This run uses the ASAP7 PDK with modified .lib files. The gates' delay, capacitance and power values were changed, so the results differ from those of the original ASAP7. The other PDK files (.lef, .gds, wire RC) are unchanged.

File: config.mk
export PLATFORM = asap7
export DESIGN_NAME = tt_lookup
export DESIGN_NICKNAME = d
export VERILOG_FILES = /design/src/rtl/tt_lookup.sv
export SDC_FILE = /design/constraint.sdc
export NUM_CORES = 1
export LEC_CHECK = 0
export BUFFER_PORTS_ARGS = -buffer_cell BUFx2_ASAP7_75t_R
export CAP_MARGIN = 30
export CORE_AREA = 1.2 1.2 5.3 5.5
export CORNER = TC
export DETAILED_ROUTE_END_ITERATION = 6
export DIE_AREA = 0 0 6.5 6.7
export SLEW_MARGIN = 10
export SYNTH_ARGS = -nofsm -noshare
export SYNTH_HDL_FRONTEND = slang
export SYNTH_SLANG_ARGS = --single-unit
export TC_NLDM_LIB_FILES = /design/modified/asap7sc7p5t_AO_RVT_TT_nldm_211120.lib /design/modified/asap7sc7p5t_INVBUF_RVT_TT_nldm_220122.lib /design/modified/asap7sc7p5t_OA_RVT_TT_nldm_211120.lib /design/modified/asap7sc7p5t_SIMPLE_RVT_TT_nldm_211120.lib /design/modified/asap7sc7p5t_SEQ_RVT_TT_nldm_220123.lib
File: constraint.sdc
# times in ps, capacitances in fF
create_clock -name vclk -period 430
set_input_delay 21.5 -clock vclk [all_inputs]
set_output_delay 21.5 -clock vclk [all_outputs]
set_load 5 [all_outputs]
File: src/rtl/tt_lookup.sv
// Combinational truth-table lookup: compares the observed output against the
// expected table entry for the applied vector and decodes the vector to a
// one-hot minterm mask.
// Ports:
//   vec      applied input vector (MSB = first function input)
//   f        observed device output
//   truth    expected table, bit i = expected f for vector i
//   mismatch f differs from truth[vec]
//   minterm  one-hot decode of vec
module tt_lookup #(
  parameter int unsigned N_IN = 3
) (
  input  logic [N_IN-1:0]        vec,
  input  logic                   f,
  input  logic [(2**N_IN)-1:0]   truth,
  output logic                   mismatch,
  output logic [(2**N_IN)-1:0]   minterm
);

  always_comb begin
    minterm      = '0;
    minterm[vec] = 1'b1;
    mismatch     = f ^ truth[vec];
  end

endmodule

File: asap7_excerpts/config.mk
# Some lines of asap7/config.mk
# A value set with ?= is a default, which the design's own settings replace.
export DONT_USE_CELLS          = *x1p*_ASAP7* *xp*_ASAP7*
export DONT_USE_CELLS          += SDF* ICG*
export MIN_ROUTING_LAYER       ?= M2
export MIN_CLK_ROUTING_LAYER   ?= M4
export MAX_ROUTING_LAYER       ?= M7
File: asap7_excerpts/tech.lef
# Some lines of asap7/lef/asap7_tech_1x_201209.lef
LAYER M1
  TYPE ROUTING ;
  DIRECTION VERTICAL ;
  PITCH 0.036 ;
  WIDTH 0.018 ;
END M1
LAYER M2
  TYPE ROUTING ;
  DIRECTION HORIZONTAL ;
  WIDTH 0.018 ;
  PITCH 0.045 0.036 ;
END M2
LAYER M3
  TYPE ROUTING ;
  DIRECTION VERTICAL ;
  PITCH 0.036 ;
  WIDTH 0.018 ;
END M3
LAYER M4
  TYPE ROUTING ;
  DIRECTION HORIZONTAL ;
  PITCH 0.048 ;
  WIDTH 0.024 ;
END M4
LAYER M5
  TYPE ROUTING ;
  DIRECTION VERTICAL ;
  PITCH 0.048 ;
  WIDTH 0.024 ;
END M5
LAYER M6
  TYPE ROUTING ;
  DIRECTION HORIZONTAL ;
  PITCH 0.064 ;
  WIDTH 0.032 ;
END M6
LAYER M7
  TYPE ROUTING ;
  DIRECTION VERTICAL ;
  PITCH 0.064 ;
  WIDTH 0.032 ;
  TYPE ROUTING ;
  DIRECTION VERTICAL ;
END M7
# Some lines of asap7/lef/asap7sc7p5t_28_R_1x_220121a.lef
SITE asap7sc7p5t
  CLASS CORE ;
  SIZE 0.054 BY 0.270 ;
END asap7sc7p5t
File: asap7_excerpts/setRC.tcl
# Some lines of asap7/setRC.tcl
# Resistance in kohm and capacitance in fF, per um of wire. Final timing uses extracted values instead.
set_layer_rc -layer M2 -resistance 4.62311E-02 -capacitance 1.84542E-01
set_layer_rc -layer M3 -resistance 3.63251E-02 -capacitance 1.53955E-01
set_layer_rc -layer M4 -resistance 2.03083E-02 -capacitance 1.89434E-01
set_layer_rc -layer M5 -resistance 1.93005E-02 -capacitance 1.71593E-01
set_layer_rc -layer M6 -resistance 1.18619E-02 -capacitance 1.76146E-01
set_layer_rc -layer M7 -resistance 1.25311E-02 -capacitance 1.47030E-01
set_wire_rc -signal -resistance 3.23151E-02 -capacitance 1.73323E-01
set_wire_rc -clock -resistance 5.13971E-02 -capacitance 1.44549E-01
File: asap7_excerpts/modified/cells.lib
/* Modified .lib (not the original ASAP7 values) */
/* An excerpt, not the whole library; the values are the modified ones that the flow read. Cells:
   for some kinds of gate, the type with the most instances after synthesis (run 1). It also covers
   part of the worst setup path after layout (run 1). Some of that path's arcs have their delay
   table, with only the index points near the path's slews and loads. Of an arc's conditions, only
   those that set its delay on the path are kept. The other tables are samples, cut to their first
   index points. Units and nominal conditions, the same in each file, are given once. Everything
   else is left out. */
/* /design/modified/asap7sc7p5t_AO_RVT_TT_nldm_211120.lib (modified) */
library (asap7sc7p5t_AO_RVT_TT_nldm_211120) {
  delay_model : table_lookup;
  capacitive_load_unit (1,ff);
  leakage_power_unit : "1pW";
  time_unit : "1ps";
  voltage_unit : "1V";
  nom_voltage : 0.7;
  lu_table_template (delay_template_7x7_x1) {
    variable_1 : input_net_transition;
    variable_2 : total_output_net_capacitance;
  }
  power_lut_template (power_template_7x7_x1) {
    variable_1 : input_transition_time;
    variable_2 : total_output_net_capacitance;
  }
  cell (AO21x1_ASAP7_75t_R) {
    area : 0.08748;
    leakage_power () {
      value : 55.8132;
    }
    pin (Y) {
      direction : output;
      function : "(A1 * A2) + (B)";
      timing () {
        related_pin : "B";
        timing_sense : positive_unate;
        timing_type : combinational;
        when : "(!A1 * A2)";
        cell_fall (delay_template_7x7_x1) {
          index_1 ("5, 10");
          index_2 ("0.72, 1.44, 2.88");
          values ( \
            "28.7178, 32.9285, 40.1965", \
            "30.4406, 34.6517, 41.9153" \
          );
        }
      }
      internal_power () {
        related_pin : "B";
        when : "(!A1 * !A2)";
        rise_power (power_template_7x7_x1) {
          index_1 ("5, 10, 20");
          index_2 ("0.72, 1.44");
          values ( \
            "0.104104, 0.10828", \
            "0.0998194, 0.103759", \
            "0.0956211, 0.0989415" \
          );
        }
      }
    }
    pin (A1) {
      direction : input;
      capacitance : 0.505983;
    }
    pin (A2) {
      direction : input;
      capacitance : 0.518718;
    }
    pin (B) {
      direction : input;
      capacitance : 0.519371;
    }
  }
}
/* /design/modified/asap7sc7p5t_INVBUF_RVT_TT_nldm_220122.lib (modified) */
library (asap7sc7p5t_INVBUF_RVT_TT_nldm_211120) {
  lu_table_template (delay_template_7x7_x1) {
    variable_1 : input_net_transition;
    variable_2 : total_output_net_capacitance;
  }
  power_lut_template (power_template_7x7_x1) {
    variable_1 : input_transition_time;
    variable_2 : total_output_net_capacitance;
  }
  cell (BUFx2_ASAP7_75t_R) {
    area : 0.0729;
    leakage_power () {
      value : 57.2989;
    }
    pin (Y) {
      direction : output;
      function : "A";
      timing () {
        related_pin : "A";
        timing_sense : positive_unate;
        timing_type : combinational;
        cell_rise (delay_template_7x7_x1) {
          index_1 ("10, 20, 40");
          index_2 ("1.44, 2.88, 5.76");
          values ( \
            "16.6656, 19.5565, 24.9752", \
            "19.5428, 22.4532, 27.7509", \
            "24.3136, 27.3152, 32.6682" \
          );
        }
        cell_fall (delay_template_7x7_x1) {
          index_1 ("5, 10");
          index_2 ("5.76, 11.52, 23.04");
          values ( \
            "23.5668, 32.0837, 48.6585", \
            "25.0695, 33.5868, 50.1919" \
          );
        }
      }
      internal_power () {
        related_pin : "A";
        rise_power (power_template_7x7_x1) {
          index_1 ("5, 10, 20");
          index_2 ("1.44, 2.88");
          values ( \
            "0.173793, 0.182104", \
            "0.170148, 0.177769", \
            "0.162561, 0.167426" \
          );
        }
      }
    }
    pin (A) {
      direction : input;
      capacitance : 0.379338;
    }
  }
  cell (INVx1_ASAP7_75t_R) {
    area : 0.04374;
    leakage_power () {
      value : 19.4403;
    }
    pin (Y) {
      direction : output;
      function : "!A";
      timing () {
        related_pin : "A";
        timing_sense : negative_unate;
        timing_type : combinational;
        cell_rise (delay_template_7x7_x1) {
          index_1 ("5, 10");
          index_2 ("0.72, 1.44, 2.88");
          values ( \
            "7.87415, 11.219, 17.7561", \
            "9.91727, 13.2421, 19.7367" \
          );
        }
      }
    }
    pin (A) {
      direction : input;
      capacitance : 0.626127;
    }
  }
}
/* /design/modified/asap7sc7p5t_SIMPLE_RVT_TT_nldm_211120.lib (modified) */
library (asap7sc7p5t_SIMPLE_RVT_TT_nldm_211120) {
  lu_table_template (delay_template_7x7_x1) {
    variable_1 : input_net_transition;
    variable_2 : total_output_net_capacitance;
  }
  power_lut_template (power_template_7x7_x1) {
    variable_1 : input_transition_time;
    variable_2 : total_output_net_capacitance;
  }
  cell (AND3x1_ASAP7_75t_R) {
    area : 0.08748;
    leakage_power () {
      value : 47.3572;
    }
    pin (Y) {
      direction : output;
      function : "(A * B * C)";
      timing () {
        related_pin : "A";
        timing_sense : positive_unate;
        timing_type : combinational;
        cell_fall (delay_template_7x7_x1) {
          index_1 ("20, 40, 80");
          index_2 ("0.72, 1.44");
          values ( \
            "24.2575, 27.6827", \
            "30.1274, 33.7085", \
            "38.1087, 41.9314" \
          );
        }
      }
      internal_power () {
        related_pin : "C";
        rise_power (power_template_7x7_x1) {
          index_1 ("5, 10");
          index_2 ("0.72, 1.44, 2.88");
          values ( \
            "0.117303, 0.12242, 0.127919", \
            "0.113445, 0.118328, 0.12386" \
          );
        }
      }
    }
    pin (A) {
      direction : input;
      capacitance : 0.442316;
    }
    pin (B) {
      direction : input;
      capacitance : 0.414761;
    }
    pin (C) {
      direction : input;
      capacitance : 0.414217;
    }
  }
  cell (NOR2x1_ASAP7_75t_R) {
    area : 0.08748;
    leakage_power () {
      value : 65.6502;
    }
    pin (Y) {
      direction : output;
      function : "(!A * !B)";
      timing () {
        related_pin : "A";
        timing_sense : negative_unate;
        timing_type : combinational;
        cell_rise (delay_template_7x7_x1) {
          index_1 ("5, 10");
          index_2 ("0.72, 1.44, 2.88");
          values ( \
            "12.06, 15.7057, 22.8878", \
            "14.0138, 17.6883, 24.9077" \
          );
        }
      }
    }
    pin (A) {
      direction : input;
      capacitance : 0.871183;
    }
    pin (B) {
      direction : input;
      capacitance : 0.884947;
    }
  }
  cell (OR3x1_ASAP7_75t_R) {
    area : 0.08748;
    leakage_power () {
      value : 71.1263;
    }
    pin (Y) {
      direction : output;
      function : "(A) + (B) + (C)";
      timing () {
        related_pin : "C";
        timing_sense : positive_unate;
        timing_type : combinational;
        cell_fall (delay_template_7x7_x1) {
          index_1 ("10, 20");
          index_2 ("0.72, 1.44");
          values ( \
            "46.8091, 52.6", \
            "50.1716, 55.9544" \
          );
        }
      }
    }
    pin (A) {
      direction : input;
      capacitance : 0.490952;
    }
    pin (B) {
      direction : input;
      capacitance : 0.459041;
    }
    pin (C) {
      direction : input;
      capacitance : 0.459279;
    }
  }
  cell (XOR2x2_ASAP7_75t_R) {
    area : 0.16038;
    leakage_power () {
      value : 155.542;
    }
    pin (Y) {
      direction : output;
      function : "(A * !B) + (!A * B)";
      timing () {
        related_pin : "B";
        timing_sense : negative_unate;
        timing_type : combinational;
        when : "A";
        cell_rise (delay_template_7x7_x1) {
          index_1 ("20, 40, 80");
          index_2 ("1.44, 2.88, 5.76");
          values ( \
            "52.0804, 57.3107, 66.2934", \
            "60.1897, 65.5108, 74.4877", \
            "71.7622, 76.9896, 85.9598" \
          );
        }
      }
    }
    pin (A) {
      direction : input;
      capacitance : 0.810337;
    }
    pin (B) {
      direction : input;
      capacitance : 0.855387;
    }
  }
}
Results with the modified .lib:
Use of the excerpt's cells after synthesis (run 1) --
Cells by type:
- AND3x1 | number 10, area of all instances 0.875 µm²
- BUFx2 | number 6, area of all instances 0.437 µm²
- AO21x1 | number 4, area of all instances 0.350 µm²
- INVx1 | number 4, area of all instances 0.175 µm²
- NOR2x1 | number 2, area of all instances 0.175 µm²
- OR3x1 | number 2, area of all instances 0.175 µm²
- XOR2x2 | number 1, area of all instances 0.160 µm²
- other types (4) | number 7, area of all instances 0.773 µm²
- all cells | number 36, area of all instances 3.120 µm²

Slew, load and delay along the final worst setup path (run 1) --
Extracted parasitics: loads include the wires, and delays are computed at the effective capacitance, not at the whole load.
Launch: kind input port to output port, input arrival 21.5 ps
Arc by arc:
- BUFx2 | timing arc A -> Y, edge in and out fall -> fall, wire delay to the input 0.0 ps, input transition 0.1 ps, fanout 11, load capacitance 6.83 fF, cell delay 23.4 ps, output arrival 45.0 ps
- AND3x1 | timing arc A -> Y, edge in and out fall -> fall, wire delay to the input 0.2 ps, input transition 25.2 ps, fanout 1, load capacitance 0.60 fF, cell delay 25.2 ps, output arrival 70.4 ps
- AO21x1 | timing arc B -> Y, edge in and out fall -> fall, wire delay to the input 0.0 ps, input transition 9.9 ps, fanout 1, load capacitance 0.57 fF, cell delay 29.5 ps, output arrival 99.9 ps
- AO22x1 | timing arc A2 -> Y, edge in and out fall -> fall, wire delay to the input 0.1 ps, input transition 12.1 ps, fanout 1, load capacitance 0.55 fF, cell delay 35.4 ps, output arrival 135.4 ps
- OR3x1 | timing arc C -> Y, edge in and out fall -> fall, wire delay to the input 0.0 ps, input transition 13.8 ps, fanout 1, load capacitance 0.88 fF, cell delay 49.3 ps, output arrival 184.8 ps
- XOR2x2 | timing arc B -> Y, edge in and out fall -> rise, wire delay to the input 0.0 ps, input transition 20.7 ps, fanout 1, load capacitance 0.41 fF, cell delay 48.6 ps, output arrival 233.5 ps
- BUFx2 | timing arc A -> Y, edge in and out rise -> rise, wire delay to the input 0.0 ps, input transition 11.5 ps, fanout 1, load capacitance 5.15 fF, cell delay 24.0 ps, output arrival 257.5 ps
End of the path: data arrival time 257.9 ps, required time 408.5 ps, setup slack 150.6 ps

Results with the modified .lib:
==> impl_summary.log, run 1 <==
[metrics] status: complete, no violations
[metrics] FP Rows: 15
[metrics] Seq pwr share: 0
[metrics] static leakage: 1.68 nW
[metrics] power density relative to cell area: 2260 mW/mm^2
[metrics] slew at the pin closest to its max-slew limit: 30.6 ps
[metrics] most repeated library cell on the critical path: BUFx2
[metrics] number of buffers and inverters on the critical path: 2
[metrics] number of nets produced by synthesis: 48
[metrics] Max rail drop VDD: 470 uV
[metrics] number of flip-flops and latches: 0
[metrics] setup TNS: 0 ps
[metrics] sum of routed wire length over all layers: 81 um
[metrics] final worst path period share: 0.650
[metrics] type of origin of the critical path: input port
[metrics] M2 track demand over resource: 0.0518
[metrics] final setup vio count: 0
[metrics] highest cell delay on the worst timing path: 49 ps
[metrics] fraction of M3 tracks used by global routing: 0.0404
[metrics] sort of element at the end of the critical path: primary output
[metrics] Yosys Warn Count: 1
[metrics] hold-fix buffer count after cts: 0
[metrics] First-pass DRT Iterations: 2
[metrics] total half-perimeter wirelength after legalization and detailed placement: 72.3 um
[metrics] commonest cells after routing, fill and taps aside: BUFx2, AND3x1, INVx1, AO21x1, AND2x2
[metrics] Antenna Violating Nets Remaining: 0
[metrics] via total after detailed routing: 324
[metrics] largest net degree at the start of global routing: 12
[metrics] CP Data Arrival Time: 258 ps
[metrics] number of post-CTS setup repair buffers: 0
[metrics] start point of the critical path: vec[2]
[metrics] arithmetic-cell share of the synthesized area counting full adders, half adders and majority gates: 0
[metrics] fraction of synthesized cell area in xor and xnor cells: 0.0514
[metrics] internal power of the cells: 0.00534 mW
[metrics] fraction of layout cells with a size suffix above 1: 0.521
[metrics] Total Die Area: 43.6 sq um
[metrics] number of instances in the synthesized netlist: 36
[metrics] average wire per cell in the routed design: 1.04 um
[metrics] hold violation total from the final report: 0
[metrics] CP Depth: 7
[metrics] post-layout total power: 0.0107 mW
[metrics] largest family of logic cells by synthesized area: simple AND/OR/NAND/NOR gates
[metrics] path type of the worst min-delay path: input port to primary output
[metrics] antenna diode count: 0
[metrics] count of unique library cells instantiated by Yosys: 11
[metrics] summed instance area of the synthesized netlist: 3.12 sq um
[metrics] most heavily used metal layer in global routing: M2
[metrics] tightest hold margin: 107 ps
[metrics] crit-path cells: BUFx2 > AND3x1 > AO21x1 > AO22x1 > OR3x1 > XOR2x2 > BUFx2
[metrics] DRC violation count after routing: 0
[metrics] Iter 0 DRT Violations: 8
[metrics] net switching power: 0.00532 mW
[metrics] Clock Buffer Count: 0
[metrics] clock period minus worst slack: 279 ps
[metrics] hold path startpoint: f
[metrics] Crit path required time: 409 ps
[metrics] die width: 6.50 um
[metrics] global-route wire length before repair: 133 um
[metrics] Clk pwr share: 0
[metrics] critical path's slowest cell: OR3x1
[metrics] Hold Path Depth: 3
[metrics] layout-stage area growth over the synthesis result: 50.9%
[metrics] critical path class: input port to primary output
[metrics] number of filler instances in the final layout: 98
[metrics] Port Buffers: 21
[metrics] Gate power share: 1.000
[metrics] fraction of power spent switching nets: 0.499
[metrics] post-synthesis compound-gate area fraction: 0.154
[metrics] Relative slew margins: 0.904
[metrics] CP max FO: 11
[metrics] via count of the first global-routing pass: 337
[metrics] # resized after CTS: 0
[metrics] Global Route M4 Usage: 0.0116
[metrics] maxcap violations: 0
[metrics] die extent in y: 6.70 um
[metrics] sequential standard cell area: 0 sq um
[metrics] detailed-route vias per instance: 4.15
[metrics] setup repair after global routing missed its margin: no
[metrics] Worst path top cell family by delay: simple AND/OR/NAND/NOR gates
[metrics] standard cell core area: 16.4 sq um
[metrics] simple-gate portion of the synthesized area: 0.477
[metrics] GP Congestion: 0.449
[metrics] post-synthesis sequential area ratio: 0
[metrics] most common cell after layout, fill and taps aside: BUFx2
[metrics] Fmax achieved: 3580 MHz
[metrics] total global routing track utilization: 0.0229
[metrics] final global-route overflow total: 0
[metrics] total I/O pin count: 21
[metrics] initial standard-cell utilization of the core: 0.190
[metrics] max-slew violation total from the final report: 0
[metrics] average instance area after synthesis: 0.0867 sq um
[metrics] final-stage net count: 62
==> metrics by stage <==
step                setup WS (ps)   util  cells  cell area [sq um]
floorplan                     175      -     36               3.12
global placement              150  0.287     78               4.71
detailed placement            148  0.287     78               4.71
CTS                           148  0.287     78               4.71
global route                  140  0.287     78               4.71
finish                        151  0.287     78               4.71
==> synth_stat cells <==
| master | count | area [sq um] |
|---|---|---|
| AND3x1 | 10 | 0.875 |
| AO22x1 | 1 | 0.131 |
| NOR2x1 | 2 | 0.175 |
| BUFx2 | 6 | 0.437 |
| BUFx4f | 2 | 0.233 |
| XOR2x2 | 1 | 0.160 |
| INVx1 | 4 | 0.175 |
| BUFx6f | 1 | 0.146 |
| OR3x1 | 2 | 0.175 |
| AND2x2 | 3 | 0.262 |
| AO21x1 | 4 | 0.350 |
==> power by group through the flow <==
stage	Sequential (mW)	Clock [mW]	Combinational [mW]
floorplan	0	0	0.00863
global placement	0	0	0.0107
detailed placement	0	0	0.0108
CTS	0	0	0.0108
global route	0	0	0.0113
finish	0	0	0.0107
==> final timing paths <==
| kind | end | slack [ps] |
|---|---|---|
| min | mismatch | 107 |
| max | mismatch | 151 |
==> metal layers <==
layer	wire, um	up-vias
M1	-	137
M2	33	153
M3	29	27
M4	12	7
M5	5	0
M6	0	0
M7	0	-
==> cells by family after synthesis <==
group / count (synthesis)
AND/OR/NAND/NOR: 17
buffers and inverters: 13
AO/OA/AOI/OAI: 5
XOR/XNOR: 1
==> area by class of cell <==
| class | instances | area, sq um | share of cell area |
|---|---|---|---|
| multi-input combinational | 23 | 2.13 | 0.452 |
| tap | 30 | 0.875 | 0.186 |
| timing repair buffer | 21 | 1.53 | 0.325 |
| inverter | 4 | 0.175 | 0.0372 |
(Power assumes the default switching activity.)
==> run 2, diff against run 1 <==
==> constraint.sdc (replaced) <==
# times in ps, capacitances in fF
create_clock -name vclk -period 280
set_input_delay 14 -clock vclk [all_inputs]
set_output_delay 14 -clock vclk [all_outputs]
set_load 5 [all_outputs]
Results with the modified .lib:
==> run 2 against run 1 <==
  * First-iteration DRC count fell by 38%
  * Setup slack got worse by 130 ps
  * Global-route usage fell by 0.085 points
  * Final cell count rose by 1.3%
  * Combinational power increased by 59%
  * Sequential cell count unchanged
  * Non-clock buffer count is 1 higher
  * Hold slack worse by 16 ps
  * Core utilization is 0.89 points higher
  * Critical path depth unchanged
  * Largest cell class unchanged
==> impl_summary.log, run 2 (synthesis results as in run 1) <==
[metrics] status: complete, no violations
[metrics] First-pass DRT Iterations: 2 (unchanged)
[metrics] sum of routed wire length over all layers: 83 um (+2.5%)
[metrics] Iter 0 DRT Violations: 5 (-3)
[metrics] detailed-route vias per instance: 4.03 (-3.1%)
[metrics] Relative slew margins: 0.905 (+0.00110)
[metrics] initial standard-cell utilization of the core: 0.190 (unchanged)
[metrics] antenna diode count: 0 (unchanged)
[metrics] final setup vio count: 0 (unchanged)
[metrics] maxcap violations: 0 (unchanged)
[metrics] global-route wire length before repair: 129 um (-3.0%)
[metrics] Total Die Area: 43.6 sq um (unchanged)
[metrics] total I/O pin count: 21 (unchanged)
[metrics] final global-route overflow total: 0 (unchanged)
[metrics] via total after detailed routing: 318 (-1.9%)
[metrics] via count of the first global-routing pass: 299 (-11%)
[metrics] slew at the pin closest to its max-slew limit: 30.3 ps (-0.351 ps)
[metrics] sort of element at the end of the critical path: primary output
[metrics] hold violation total from the final report: 0 (unchanged)
[metrics] Fmax achieved: 3790 MHz
[metrics] Clock Buffer Count: 0 (unchanged)
[metrics] number of cells in the design after placement: 79 (+1.3%)
[metrics] number of post-CTS setup repair buffers: 0 (unchanged)
[metrics] DRC violation count after routing: 0 (unchanged)
[metrics] Max rail drop VDD: 572 uV (+22%)
[metrics] final worst path period share: 0.943
[metrics] largest net degree at the start of global routing: 11 (-1)
[metrics] die extent in y: 6.70 um (unchanged)
[metrics] setup repair after global routing missed its margin: no
[metrics] setup TNS: 0 ps (unchanged)
[metrics] total half-perimeter wirelength after legalization and detailed placement: 73.3 um (+1.4%)
[metrics] sequential standard cell area: 0 sq um (unchanged)
[metrics] max-slew violation total from the final report: 0 (unchanged)
[metrics] Port Buffers: 21 (unchanged)
[metrics] power density relative to cell area: 3500 mW/mm^2 (+54%)
[metrics] # resized after CTS: 0 (unchanged)
[metrics] standard cell core area: 16.4 sq um (unchanged)
[metrics] hold-fix buffer count after cts: 0 (unchanged)
[metrics] die width: 6.50 um (unchanged)
[metrics] path type of the worst min-delay path: input port to primary output
[metrics] most common cell after layout, fill and taps aside: BUFx2
[metrics] total global routing track utilization: 0.0220 (-0.000853)
[metrics] clock period minus worst slack: 264 ps
[metrics] type of origin of the critical path: input port
[metrics] GP Congestion: 0.449 (about the same)
[metrics] fraction of layout cells with a size suffix above 1: 0.531 (+0.00978)
[metrics] commonest cells after routing, fill and taps aside: BUFx2, AND3x1, INVx1, AO21x1, AND2x2
[metrics] CP Data Arrival Time: 250 ps (-8 ps)
[metrics] number of flip-flops and latches: 0 (unchanged)
[metrics] layout-stage area growth over the synthesis result: 55.6%
[metrics] CP max FO: 10 (-1)
[metrics] static leakage: 1.77 nW (+5.1%)
[metrics] critical path class: input port to primary output
[metrics] Antenna Violating Nets Remaining: 0 (unchanged)
[metrics] non-filler instance count after layout: 79 (+1.3%)
[metrics] final-stage net count: 63 (+1.6%)
[metrics] average wire per cell in the routed design: 1.05 um (+1.2%)
[metrics] FP Rows: 15 (unchanged)
[metrics] Crit path required time: 266 ps (-142 ps)
## run 2: layout make-up
type	count	area (sq um)
Fill cell	97	11.5
Inverter	4	0.175
Multi-Input combinational cell	23	2.13
Tap cell	30	0.875
Timing Repair Buffer	22	1.68
## run 2: worst paths after layout
path | from | to | slack, ps | cells past startpoint
setup / recovery | vec[0] | mismatch | 16 | 7
hold / removal | vec[2] | minterm[7] | 91 | 3
## run 2: per-stage QoR
step / total power, mW / hold WS [ps] / util / instance area (sq um) / worst slack [ps]
4_1_cts: 0.0172 / 90.9 / 0.296 / 4.86 / 15.8
3_3_place_gp: 0.0170 / 91.1 / 0.296 / 4.86 / 16.7
2_1_floorplan: 0.0133 / 69.1 / - / 3.12 / 40.3
3_5_place_dp: 0.0171 / 90.9 / 0.296 / 4.86 / 15.8
5_1_grt: 0.0178 / 93.0 / 0.296 / 4.86 / 8.90
6_report: 0.0170 / 90.6 / 0.296 / 4.86 / 16.1
## run 2: where the power goes
part | total, mW | internal (mW) | switching, mW | leakage, nW
Clock | 0 | 0 | 0 | 0
Sequential | 0 | 0 | 0 | 0
Combinational | 0.0170 | 0.00869 | 0.00828 | 1.77
## run 2: critical path, stage by stage
cell,delay [ps]
BUFx2,22
AND3x1,26
AO21x1,29
AO22x1,36
OR3x1,50
XOR2x2,49
BUFx2,24
## run 2: metal layers
metal  track usage  up-vias  wire [um]
M5         0.00720        0          6
M3          0.0389       25         30
M7               0        -          0
M2          0.0493      147         35
M6               0        0          0
M1               -      139          -
M4          0.0126        7         11
